==> src/rtl/issue_credit_ctrl.sv <==
// In-order N-way issue gate: per-station and ROB free-slot credits decide which decoded
// ways may issue this cycle; any refused valid way raises stop to hold the front end.

module issue_credit_cnt #(
  parameter int DEPTH = 8,
  parameter int W     = 4,
  parameter int RLW   = 2,
  parameter int GW    = 2
) (
  input  logic           clk,
  input  logic           reset,
  input  logic           flush,
  input  logic [GW-1:0]  take,
  input  logic [RLW-1:0] rel,
  output logic [W-1:0]   cred,
  output logic           ovf
);
  // Wide enough for a full counter plus the largest release, so overflow is visible.
  localparam int NW = $clog2(DEPTH + (1 << RLW) + 1);

  logic [NW-1:0] nxt;

  // take never exceeds cred (grant rule), so the subtraction cannot wrap.
  assign nxt = NW'(cred) - NW'(take) + NW'(rel);
  assign ovf = !flush && (nxt > NW'(DEPTH));

  always_ff @(posedge clk or posedge reset) begin
    if (reset)      cred <= W'(DEPTH);
    else if (flush) cred <= W'(DEPTH);
    else if (ovf)   cred <= W'(DEPTH);
    else            cred <= W'(nxt);
  end
endmodule

module issue_credit_ctrl #(
  parameter int ISSUE_WIDTH = 2,
  parameter int NUM_ST      = 3,
  parameter int ST_DEPTH    = 8,
  parameter int ROB_DEPTH   = 16,
  parameter int MAX_REL     = 2,
  localparam int STW = (NUM_ST > 1) ? $clog2(NUM_ST) : 1,
  localparam int CW  = $clog2(ST_DEPTH + 1),
  localparam int RCW = $clog2(ROB_DEPTH + 1),
  localparam int RLW = $clog2(MAX_REL + 1)
) (
  input  logic                       clk,
  input  logic                       reset,
  input  logic                       flush,
  input  logic [ISSUE_WIDTH-1:0]     instr_valid,
  input  logic [ISSUE_WIDTH*STW-1:0] instr_st,
  input  logic [NUM_ST*RLW-1:0]      st_release,
  input  logic [RLW-1:0]             rob_retire,
  output logic [ISSUE_WIDTH-1:0]     issue_grant,
  output logic                       stop,
  output logic [NUM_ST*CW-1:0]       st_credit,
  output logic [RCW-1:0]             rob_credit,
  output logic                       credit_err
);
  localparam int GW = $clog2(ISSUE_WIDTH + 1);

  logic [ISSUE_WIDTH-1:0][STW-1:0] way_st;
  logic [NUM_ST-1:0][RLW-1:0]      rel;
  logic [NUM_ST-1:0][CW-1:0]       st_cred;
  logic [NUM_ST-1:0][GW-1:0]       st_take;
  logic [NUM_ST-1:0]               st_ovf;
  logic [GW-1:0]                   rob_take;
  logic [RCW-1:0]                  rob_cred;
  logic                            rob_ovf;
  logic [ISSUE_WIDTH-1:0]          grant;
  logic                            blocked;
  logic                            room;

  assign way_st     = instr_st;
  assign rel        = st_release;
  assign st_credit  = st_cred;
  assign rob_credit = rob_cred;

  // Walk the ways in order; a refusal blocks every higher way. Out-of-range
  // station indices match no station and so are always refused.
  always_comb begin
    grant    = '0;
    st_take  = '0;
    rob_take = '0;
    blocked  = 1'b0;
    room     = 1'b0;
    for (int i = 0; i < ISSUE_WIDTH; i++) begin
      room = 1'b0;
      for (int s = 0; s < NUM_ST; s++)
        if (32'(way_st[i]) == s && 32'(st_cred[s]) > 32'(st_take[s])) room = 1'b1;
      if (32'(rob_cred) <= 32'(rob_take)) room = 1'b0;
      if (instr_valid[i] && !blocked) begin
        if (room) begin
          grant[i] = 1'b1;
          rob_take = rob_take + 1'b1;
          for (int s = 0; s < NUM_ST; s++)
            if (32'(way_st[i]) == s) st_take[s] = st_take[s] + 1'b1;
        end else begin
          blocked = 1'b1;
        end
      end
    end
    if (reset || flush) grant = '0;
  end

  assign issue_grant = grant;
  assign stop        = (|(instr_valid & ~grant)) && !reset && !flush;

  generate
    for (genvar s = 0; s < NUM_ST; s++) begin : g_st
      issue_credit_cnt #(.DEPTH(ST_DEPTH), .W(CW), .RLW(RLW), .GW(GW)) u_cnt (
        .clk   (clk),
        .reset (reset),
        .flush (flush),
        .take  (st_take[s]),
        .rel   (rel[s]),
        .cred  (st_cred[s]),
        .ovf   (st_ovf[s])
      );
    end
  endgenerate

  issue_credit_cnt #(.DEPTH(ROB_DEPTH), .W(RCW), .RLW(RLW), .GW(GW)) u_rob (
    .clk   (clk),
    .reset (reset),
    .flush (flush),
    .take  (rob_take),
    .rel   (rob_retire),
    .cred  (rob_cred),
    .ovf   (rob_ovf)
  );

  // Sticky until reset; flush deliberately leaves it alone.
  always_ff @(posedge clk or posedge reset) begin
    if (reset)                     credit_err <= 1'b0;
    else if (|st_ovf || rob_ovf)   credit_err <= 1'b1;
  end
endmodule

==> config.mk <==
export PLATFORM = ihp-sg13g2
export DESIGN_NAME = issue_credit_ctrl
export DESIGN_NICKNAME = d
export VERILOG_FILES = /design/src/rtl/issue_credit_ctrl.sv
export SDC_FILE = /design/constraint.sdc
export NUM_CORES = 1
export LEC_CHECK = 0
export ABC_AREA = 1
export BUFFER_PORTS_ARGS = -buffer_cell sg13g2_buf_2
export CORE_ASPECT_RATIO = 1.2
export CORE_UTILIZATION = 58
export CTS_CLUSTER_SIZE = 5
export DETAILED_ROUTE_END_ITERATION = 8
export PLACE_DENSITY_LB_ADDON = 0.2
export SYNTH_ARGS = -nofsm -noshare
export SYNTH_HDL_FRONTEND = slang
export SYNTH_SLANG_ARGS = --single-unit
==> constraint.sdc <==
create_clock -name clk -period 2.6 [get_ports clk]
set_input_delay 0.13 -clock clk [delete_from_list [all_inputs] [get_ports clk]]
set_output_delay 0.13 -clock clk [all_outputs]
set_load 0.005 [all_outputs]
==> results of run 1 <==
## metrics by stage
stage	setup WS [ns]	instances	cell area [sq um]	util	total power, uW
2_1_floorplan	0.617	286	3290	-	1110
6_report	0.335	332	3720	0.688	1430
4_1_cts	0.317	332	3720	0.688	1430
5_1_grt	0.0386	332	3720	0.688	1540
3_3_place_gp	0.360	325	3640	0.672	1280
3_5_place_dp	0.335	325	3640	0.672	1290
## final timing paths
| path | from | endpoint | slack [ns] |
|---|---|---|---|
| worst max-delay path | g_st[1].u_cnt.cred[2] | u_rob.cred[3] | 0.33 |
| worst min-delay path | flush | g_st[1].u_cnt.cred[3] | 0.16 |
| worst max register to register | g_st[1].u_cnt.cred[2] | u_rob.cred[3] | 0.33 |
| worst min register to register | credit_err | credit_err | 0.39 |
| max in group asynchronous | reset | g_st[2].u_cnt.cred[0] | 2.04 |
| min in group asynchronous | reset | credit_err | 0.24 |
## worst max-delay path, delay by kind of cell (launching register included)
family	cells	cell delay, ns
buffers and inverters	2	0.07
XOR/XNOR	2	0.31
flip-flops	1	0.22
AND/OR/NAND/NOR	19	1.45
AO/OA/AOI/OAI	1	0.09
## registers in the layout, summed over array words and instances (netlist names)
signal / flops
u_rob.cred: 5
g_st.u_cnt.cred: 12
credit_err: 1
## cell usage after synthesis (all sizes together)
cell and n:
xnor2 16, nand3b 5, nand4 5, nand2 75, nor2 41, inv 53
o21ai 1, a21o 1, nor3 8, a21oi 16, a22oi 1, nand3 19
and2 1, nor4 1, xor2 4, nand2b 8, dfrbpq 18, nor2b 13
## timing repair
action	in CTS	in global routing
gates resized for setup	0	1
endpoints found under the hold margin	0	0
endpoints found under the setup margin	0	1
hold buffers	0	0
setup buffers	0	0
## cell type report
type	instances	area [sq um]	area share
clock inverters	2	10.9	0.00292
repair buffers	39	350	0.0940
flip-flops and latches	18	882	0.237
multi-input cells	215	2100	0.565
clock buffers	5	72.6	0.0195
inverters	53	305	0.0818
## power groups by stage
| stage | registers (uW) | logic, uW | clock network [uW] |
|---|---|---|---|
| finish | 550 | 739 | 140 |
| global route | 560 | 822 | 155 |
| detailed placement | 556 | 735 | 0 |
| global placement | 554 | 723 | 0 |
| CTS | 551 | 739 | 144 |
| floorplan | 546 | 567 | 0 |
## metal layers
metal,vias up,GRT usage,part of all wire
Metal3,28,0.102,0.42
Metal1,985,-,-
Metal5,-,0,0.0017
Metal2,744,0.182,0.56
Metal4,2,0,0.023
## cells by family (layout without fill, tap and decap cells)
family          count (synthesis)  after routing  share of synthesized area
simple gates                  176            176                      0.482
buf+inv                        53             99                     0.0927
flops                          18             18                      0.268
xor+xnor                       20             20                     0.0883
compound gates                 19             19                     0.0690
==> metrics.md, run 1 <==
| Metric | Value |
|---|---|
| Worst-skew pair later-pin latency | 0.19 ns |
| Pin count of the biggest net entering global routing | 9 |
| Seq pwr share | 0.385 |
| Synth Warn # | 1 |
| Die span in y | roughly 120 microns |
| Metal4 WL | approximately 130 microns |
| Clk slew on worst S/H paths | 0.04 ns |
| Core Region | 5410 sq um |
| Global Route Usage Sum | 0.0685 |
| CP cell instances | nor3_2 > nand2_1 > nand2_1 > nand3_1 > nand2_2 > nor2_2 > inv_4 > nor2b_2 > nand2_1 > nand2_2 > nand2_2 > nand2_2 > xnor2_1 > xnor2_1 > nor2b_2 > a21oi_2 > nor2b_2 > nand2_2 > nand2_2 > nand2b_2 > nor2b_2 > inv_2 > nand2_2 > nor2_2 |
| Wl on Metal2 | 3280 microns |
| Crit path kind | reg -> reg |
| Seq cells post-synth | 18 |
| Final Hold Fails | 0 |
| H-tree depth | 2 |
| First-pass GRT wire length | 9490 microns |
| I/O Pins | 38 |
| P_leak | 0.119 uW |
| Starting Density | 0.608 |
| Post-synth top area cell | dfrbpq_1 |
| Power per cell area | 384 nW/um^2 |
| Syn Std Cell Area | between 3000 and 4000 sq um |
| Maximum VDD drop | 12.3 mV |
| Syn_nets | 303 |
| Pre-Repair DR Iteration Count | 5 |
| Critical Path End Type | flop |
| Synthesis-to-finish area growth | 13.3% |
| Top cell by count, worst path | nand2_2 |
| Startpoint Class | flop |
| Post-DP HPWL | ~5000 microns |
| Final Max Slew Viols | 0 |
| Comb power frac | 0.517 |
| Reg2Reg Depth | 24 |
| Slowest-stage cell, CP | dfrbpq_1 |
| DRC | 0 |
| Vias in the first global route | 1764 |
| Synthesized area per cell | 11.5 sq um |
| Post-DR vias/cell | approximately 5.3 |
| DIE AREA | 12200 sq um |
| Sw frac | 0.369 |
| TritonCTS Buffers | 5 |
| Cells after synthesis | 286 |
| Root buffer cell | buf_4 |
| Net Sw Power | 528 uW |
| Core Rows | 21 |
| Fmax | 441 MHz |
| CP required | 2.67 ns |
| Setup-failing EPs final | 0 |
| Most frequent cells in the layout | nand2_1 (56), inv_1 (50), buf_2 (37), nor2_1 (26) |
| CTS tree | done |
| Maximum fanout along the worst path | 8 |
| Largest stage delay on the critical path | 0.22 ns |
| RSZ-0062 raised after global routing | false |
| Clk pwr share | 0.098 |
| Initial antenna violation count | 0 |
| PortBufs | 37 |
| Sequential share of the synthesized area | 0.268 |
| Synth top area share | 0.268 |
| WHS | approximately 0.16 ns |
| Most common cell after layout, fill and taps aside | nand2_1 |
| Routed WL per cell | 17.7 microns |
| DRT antenna net count | 0 |
| Hold WC Path Type | in -> reg |
| Internal power | 901 uW |
| Slew headroom | 0.900 |
| Fin Clk Skew | 0.00468 ns |
| Fraction of layout cells with a size suffix above 1 | 0.304 |
| Routability cong. | 0.518 |
| DR WL Metal3 | between 2000 and 2500 microns |
| Worst hold stages | 2 |
| Filler cells | 318 |
| Max clock buf depth | 2 |
| Via count | 1759 |
| Worst Path Arrival | 2.33 ns |
| Period minus WS final | ~2.3 ns |
| Number of tapcells | 0 |
| Max-fanout violation count | 0 |
| Final TNS setup | 0 ns |
| WL final | 5870 microns |
| Status | finished, final reports clean |
| Final #Nets | 349 |
| N_diodes | 0 |
| DRT iter0 DRCs | 78 |
| Top post-synthesis cells by area | dfrbpq_1 (27%), nand2_1 (13%), inv_1 (7.9%) |
| Period Utilization, post-route | 0.871 |
| Clk sinks | 18 |
| Die X | 104 microns |
| Distinct cells, synth | 26 |
| Congestion Overflow GR | 0 |
| Max_cap viols | 0 |
| Worst slew pin tran | 0.250 ns |
Note: power is estimated with default switching activity, not from simulation.
==> run 2, diff against run 1 <==
Settings changed: PLACE_DENSITY_LB_ADDON 0.2 to 0.08.
==> metrics.md, run 2 (same netlist as run 1, synthesis figures left out) <==
| Metric | Value |
|---|---|
| Largest stage delay on the critical path | 0.22 ns (about the same) |
| I/O Pins | 38 (unchanged) |
| Pin count of the biggest net entering global routing | 9 (unchanged) |
| H-tree depth | 2 (unchanged) |
| Final TNS setup | 0 ns (unchanged) |
| N_diodes | 0 (unchanged) |
| Slowest-stage cell, CP | dfrbpq_1 (unchanged) |
| Worst-skew pair later-pin latency | 0.18 ns (was 0.19 ns) |
| Fraction of layout cells with a size suffix above 1 | 0.298 (was 0.304) |
| Post-Layout Inst Area | 3750 sq um (was 3720 sq um) |
| Routed WL per cell | 17.7 microns (about the same) |
| Via count | 1770 (was 1759) |
| Die span in y | 117 microns (unchanged) |
| Initial antenna violation count | 0 (unchanged) |
| DRT iter0 DRCs | 99 (was 78) |
| Max_cap viols | 0 (unchanged) |
| First-pass GRT wire length | 9550 microns (was 9490 microns) |
| Worst Path Arrival | 2.39 ns (was 2.33 ns) |
| PortBufs | 37 (unchanged) |
| Filler cells | 312 (was 318) |
| Crit path kind | reg -> reg (unchanged) |
| Most common cell after layout, fill and taps aside | nand2_1 (unchanged) |
| Root buffer cell | buf_4 (unchanged) |
| Placed cell area | 3640 sq um (unchanged) |
| CP required | 2.67 ns (about the same) |
| Starting Density | 0.608 (unchanged) |
| Global Route Usage Sum | 0.0696 (was 0.0685) |
| WL final | 5930 microns (was 5870 microns) |
| CTS tree | done (unchanged) |
| Final Hold Fails | 0 (unchanged) |
| Critical Path End Type | flop (unchanged) |
| Max reg flops | 12 (unchanged) |
| Core Rows | 21 (unchanged) |
| Number of tapcells | 0 (unchanged) |
| Max clock buf depth | 2 (unchanged) |
| Post-DR vias/cell | 5.27 (was 5.30) |
| TritonCTS Buffers | 5 (unchanged) |
| Core Region | 5410 sq um (unchanged) |
| Fin Clk Skew | 0.00295 ns (was 0.00468 ns) |
| Period minus WS final | 2.32 ns (was 2.27 ns) |
| Worst slew pin tran | 0.268 ns (was 0.250 ns) |
| Max-fanout violation count | 0 (unchanged) |
| Die X | 104 microns (unchanged) |
| DRT antenna net count | 0 (unchanged) |
| Top flop regs | g_st.u_cnt.cred (12), u_rob.cred (5), credit_err (1) (unchanged) |
| Clk slew on worst S/H paths | 0.04 ns (about the same) |
| Maximum VDD drop | 4.95 mV (was 12.3 mV) |
| Post-Layout Cell Count | 336 (was 332) |
| Clk sinks | 18 (unchanged) |
| RSZ-0062 raised after global routing | false (unchanged) |
| Maximum fanout along the worst path | 8 (unchanged) |
| Setup-failing EPs final | 0 (unchanged) |
| Post-DP HPWL | 5030 microns (was 5000 microns) |
| Hold WC Path Type | in -> reg (unchanged) |
| Routability cong. | 0.478 (was 0.518) |
| Pre-Repair DR Iteration Count | 4 (was 5) |
| Period Utilization, post-route | 0.893 (was 0.871) |
| Synthesis-to-finish area growth | 14.1% (was 13.3%) |
| Placed cells | 325 (unchanged) |
| Final #Nets | 353 (was 349) |
| Most frequent cells in the layout | nand2_1 (57), inv_1 (50), buf_2 (37), nor2_1 (26), nand3_1 (19) (was nand2_1 (56), inv_1 (50), buf_2 (37), nor2_1 (26)) |
| Power per cell area | 382 nW/um^2 (was 384 nW/um^2) |
| Reg with most FFs | g_st.u_cnt.cred (unchanged) |
| CP cell instances | nor3_2 > nand2_1 > nand2_1 > nand3_1 > nand2_2 > nor2_2 > inv_4 > nor2b_2 > nand2_1 > nand2_2 > nand2_2 > nand2_2 > nor2_2 > nand3_1 > nand2_1 > nand2_1 > nand2_2 > nand2_2 > a21oi_2 > xor2_1 > nor2_1 > nor3_1 > nor2_1 > nand3_1 (was nor3_2 > nand2_1 > nand2_1 > nand3_1 > nand2_2 > nor2_2 > inv_4 > nor2b_2 > nand2_1 > nand2_2 > nand2_2 > nand2_2 > xnor2_1 > xnor2_1 > nor2b_2 > a21oi_2 > nor2b_2 > nand2_2 > nand2_2 > nand2b_2 > nor2b_2 > inv_2 > nand2_2 > nor2_2) |
| Congestion Overflow GR | 0 (unchanged) |
| DRC | 0 (unchanged) |
| Slew headroom | 0.893 (was 0.900) |
| Fmax | 431 MHz (was 441 MHz) |
| Startpoint Class | flop (unchanged) |
| Status | finished, final reports clean (unchanged) |
| Final Max Slew Viols | 0 (unchanged) |
| Top cell by count, worst path | nand2_2 (unchanged) |
| P_leak | 0.119 uW (about the same) |
| DIE AREA | 12200 sq um (unchanged) |
| Vias in the first global route | 1699 (was 1764) |
-- run 2: cell count changes in the layout (fill, tap and decap cells not counted), sizes merged --
| cell | change |
|---|---|
| buf | +4 |
-- run 2: timing repair --
| item | CTS | global route |
|---|---|---|
| setup endpoints to repair | 0 | 1 |
| hold buffers | 0 | 0 |
| resized for setup | 0 | 0 |
| hold endpoints to repair | 0 | 0 |
| setup buffers | 0 | 4 |
-- run 2: path summary, 6_finish.rpt --
path,start,endpoint,slack (ns),depth (start not counted)
max in group asynchronous,reset,g_st[2].u_cnt.cred[0],2.01,3
worst max-delay path,g_st[1].u_cnt.cred[2],credit_err,0.28,24
worst max register to register,g_st[1].u_cnt.cred[2],credit_err,0.28,24
worst min register to register,credit_err,credit_err,0.39,3
min in group asynchronous,reset,credit_err,0.26,2
worst min-delay path,flush,g_st[1].u_cnt.cred[3],0.16,2
-- run 2: routing by layer --
metal   GRT usage  up-vias  routed length (microns)
Metal1          -      996                        -
Metal5          0        -                       25
Metal4          0        3                      211
Metal3      0.100       37                     2360
Metal2      0.190      734                     3340
-- run 2: critical path: cells and delay by family (launching register included) --
family | cells | cell delay, ns
AOI/OAI and AO/OA | 1 | 0.10
DFF | 1 | 0.22
and+or+nand+nor | 21 | 1.68
xor gates and xnor gates | 1 | 0.15
buffers and inverters | 1 | 0.04
-- run 2: cell type report --
type | count | area (sq um) | share of cell area
clock buffers | 5 | 72.6 | 0.0194
clock inverters | 2 | 10.9 | 0.00290
inverters | 53 | 305 | 0.0813
multi-input cells | 215 | 2100 | 0.560
flip-flops and latches | 18 | 882 | 0.235
repair buffers | 43 | 379 | 0.101
-- run 2: stage by stage --
step,setup slack (ns),total power (uW),util,hold slack [ns]
after floorplan,0.617,1110,-,0.196
after global placement,0.337,1280,0.672,0.351
after detailed placement,0.311,1290,0.672,0.349
after CTS,0.275,1440,0.688,0.151
after global routing,0.00234,1540,0.693,0.154
final,0.279,1430,0.693,0.156
-- run 2: where the power goes --
part           internal [uW]  switching, uW
clock                   73.0           68.4
combinational            339            402
sequential               492           57.0
==> run 3, diff against run 2 <==
Settings changed: ABC_AREA 1 to default, CORE_UTILIZATION 58 to 59.
==> metrics.md, run 3 <==
| Metric | Value |
|---|---|
| Power per cell area | 393 nW/um^2 (was 382 nW/um^2) |
| Root buffer cell | buf_4 (unchanged) |
| Area of the multi-input gates | 2800 sq um (was 2100 sq um) |
| WL final | 8180 microns (was 5930 microns) |
| TritonCTS Buffers | 5 (unchanged) |
| Post-DR vias/cell | 6.59 (was 5.27) |
| Syn Std Cell Area | 3910 sq um (was 3290 sq um) |
| Pin count of the biggest net entering global routing | 9 (unchanged) |
| Max_cap viols | 0 (unchanged) |
| Worst Path Arrival | 2.49 ns (was 2.39 ns) |
| Setup-failing EPs final | 0 (unchanged) |
| Clk slew on worst S/H paths | 0.04 ns (about the same) |
| H-tree depth | 2 (unchanged) |
| CP required | 2.66 ns (was 2.67 ns) |
| P_leak | 0.144 uW (was 0.119 uW) |
| Slew headroom | 0.857 (was 0.893) |
| Synth Warn # | 1 (unchanged) |
| Post-Layout Inst Area | 4320 sq um (was 3750 sq um) |
| Finished Core Util | 0.673 (was 0.693) |
| DIE AREA | 13600 sq um (was 12200 sq um) |
| Synthesized area per cell | 12.7 sq um (was 11.5 sq um) |
| Seq cells post-synth | 18 (unchanged) |
| Global Route Usage Sum | 0.0837 (was 0.0696) |
| Cells after synthesis | 308 (was 286) |
| Hold WC Path Type | in -> reg (unchanged) |
| Reg2Reg Depth | 14 (was 24) |
| Placement Setup Slack | 0.152 ns (was 0.311 ns) |
| Final TNS setup | 0 ns (unchanged) |
| I/O Pins | 38 (unchanged) |
| Pre-Repair DR Iteration Count | 4 (unchanged) |
| N_diodes | 0 (unchanged) |
| Top post-synthesis cells by area | dfrbpq_1 (23%), xnor2_1 (9.7%), nor2_1 (6.5%) (was dfrbpq_1 (27%), nand2_1 (13%), inv_1 (7.9%)) |
| Post-DP HPWL | 6530 microns (was 5030 microns) |
| Initial antenna violation count | 0 (unchanged) |
| Period Utilization, post-route | 0.935 (was 0.893) |
| WHS | 0.228 ns (was 0.156 ns) |
| Core Rows | 23 (was 21) |
| Reg area | 882 sq um (unchanged) |
| Maximum fanout along the worst path | 7 (was 8) |
| Main synth FF type | dfrbpq_1 (unchanged) |
| Fin Clk Skew | 0.00636 ns (was 0.00295 ns) |
| Via count | 2366 (was 1770) |
| Sequential share of the synthesized area | 0.226 (was 0.268) |
| Synthesis-to-finish area growth | 10.7% (was 14.1%) |
| Congestion Overflow GR | 0 (unchanged) |
| RR Startpoint | g_st[2].u_cnt.cred[2] (was g_st[1].u_cnt.cred[2]) |
| Die span in y | 124 microns (was 117 microns) |
| Starting Density | 0.608 (about the same) |
| Top flop regs | g_st.u_cnt.cred (12), u_rob.cred (5), credit_err (1) (unchanged) |
| CTS tree | done (unchanged) |
| Final #Nets | 376 (was 353) |
| Synth top area share | 0.226 (was 0.268) |
| Clk sinks | 18 (unchanged) |
| Number of tapcells | 0 (unchanged) |
| Status | finished, final reports clean (unchanged) |
| Startpoint Class | flop (unchanged) |
| Worst flop-to-flop path endpoint | credit_err (unchanged) |
| Worst slew pin tran | 0.358 ns (was 0.268 ns) |
| Final Hold Fails | 0 (unchanged) |
| Fmax | 411 MHz (was 431 MHz) |
| RSZ-0062 raised after global routing | false (unchanged) |
| Period minus WS final | 2.43 ns (was 2.32 ns) |
| DRT iter0 DRCs | 136 (was 99) |
| Post-synth top area cell | dfrbpq_1 (unchanged) |
| Most frequent cells in the layout | buf_2 (37), nor2_1 (35), xnor2_1 (26), inv_1 (25), nand2_1 (19) (was nand2_1 (57), inv_1 (50), buf_2 (37), nor2_1 (26), nand3_1 (19)) |
| DRC | 0 (unchanged) |
| Reg with most FFs | g_st.u_cnt.cred (unchanged) |
| Fraction of layout cells with a size suffix above 1 | 0.164 (was 0.298) |
| Syn_nets | 325 (was 303) |
| Filler cells | 382 (was 312) |
| First-pass GRT wire length | 13200 microns (was 9550 microns) |
| Crit path kind | reg -> reg (unchanged) |
| CP endpoint | credit_err (unchanged) |
| Die X | 109 microns (was 104 microns) |
| DRT antenna net count | 0 (unchanged) |
| Core Region | 6430 sq um (was 5410 sq um) |
| Routed WL per cell | 22.8 microns (was 17.7 microns) |
| R2r setup slk | 0.17 ns (was 0.28 ns) |
| PortBufs | 37 (unchanged) |
| Top-count cell post-synth | nor2_1 (was nand2_1) |
| Placed cell area | 4210 sq um (was 3640 sq um) |
| Max-fanout violation count | 0 (unchanged) |
| Final Max Slew Viols | 0 (unchanged) |
| Most common cell after layout, fill and taps aside | buf_2 (was nand2_1) |
| Worst-skew pair later-pin latency | 0.19 ns (was 0.18 ns) |
| Synth cell count leaders | nor2_1 (35), xnor2_1 (26), inv_1 (23) (was nand2_1 (57), inv_1 (48), nor2_1 (26)) |
| Routability cong. | 0.499 (was 0.478) |
| Critical Path End Type | flop (unchanged) |
| Max reg flops | 12 (unchanged) |
| Max clock buf depth | 2 (unchanged) |
| Maximum VDD drop | 2.45 mV (was 4.95 mV) |
| Distinct cells, synth | 37 (was 26) |
| Setup crit start | g_st[2].u_cnt.cred[2] (was g_st[1].u_cnt.cred[2]) |
| Vias in the first global route | 2235 (was 1699) |
| Setup ws final | 0.168 ns (was 0.279 ns) |
==> run 3: cell types whose count changed after synthesis, moves of 14 or more <==
cell / change
nand2_1: -38
inv_1: -25
nand2_2: -17
a221oi_1: +16
o21ai_1: +15
nor2_2: -14
==> run 3: metal layers <==
| metal | wire length, microns | GRT usage | up-vias |
|---|---|---|---|
| Metal1 | - | - | 1219 |
| Metal3 | 3230 | 0.118 | 114 |
| Metal5 | 0 | 0 | - |
| Metal4 | 603 | 0.00143 | 0 |
| Metal2 | 4340 | 0.231 | 1033 |
==> run 3: cell families after synthesis <==
logic type	count (synthesis)	synth area share
buffers and inverters	30	0.0613
xor gates and xnor gates	32	0.119
DFF	18	0.226
AOI/OAI and AO/OA	63	0.179
muxes	7	0.0325
and+or+nand+nor	158	0.383
==> run 3: area by class of cell <==
class / instances / area share
multi-input combinational: 260 / 0.647
timing repair buffer: 51 / 0.101
clock inverter: 2 / 0.00252
clock buffer: 5 / 0.0168
inverter: 23 / 0.0290
sequential: 18 / 0.204
==> run 3: stage by stage <==
step	cells	total power [uW]
after global placement	349	1530
after detailed placement	349	1540
after floorplan	308	1320
after global routing	359	1830
after CTS	356	1690
final	359	1700
==> run 3: worst min-delay path by stage <==
stage,start,endpoint,cells after the start
2_1_floorplan,flush,u_rob.cred[4],2
4_1_cts,flush,u_rob.cred[4],3
3_5_place_dp,credit_err,credit_err,2
6_report,flush,u_rob.cred[4],3
5_1_grt,flush,u_rob.cred[4],3
3_3_place_gp,credit_err,credit_err,2
==> run 3: repair_timing <==
action                     in CTS  in global routing
gates resized for setup         0                  1
setup buffers                   0                  3
hold buffers                    0                  0
setup endpoints to repair       0                  5
==> run 3: report_power, final <==
group | total (uW) | internal, uW | switching [uW]
registers | 595 | 503 | 92.6
logic | 962 | 432 | 529
clock network | 141 | 73.0 | 68.0
==> run 3: critical path, cell delays in order (launching register included) <==
cell      delay (ns)
dfrbpq_1        0.26
nand2b_1        0.13
or2_1           0.09
nand4_1         0.22
a221oi_1        0.26
buf_1           0.17
buf_1           0.18
nor4_2          0.10
buf_1           0.10
a21o_1          0.11
or4_1           0.21
and4_1          0.13
nor4_2          0.18
nor4_2          0.08
o21ai_1         0.09
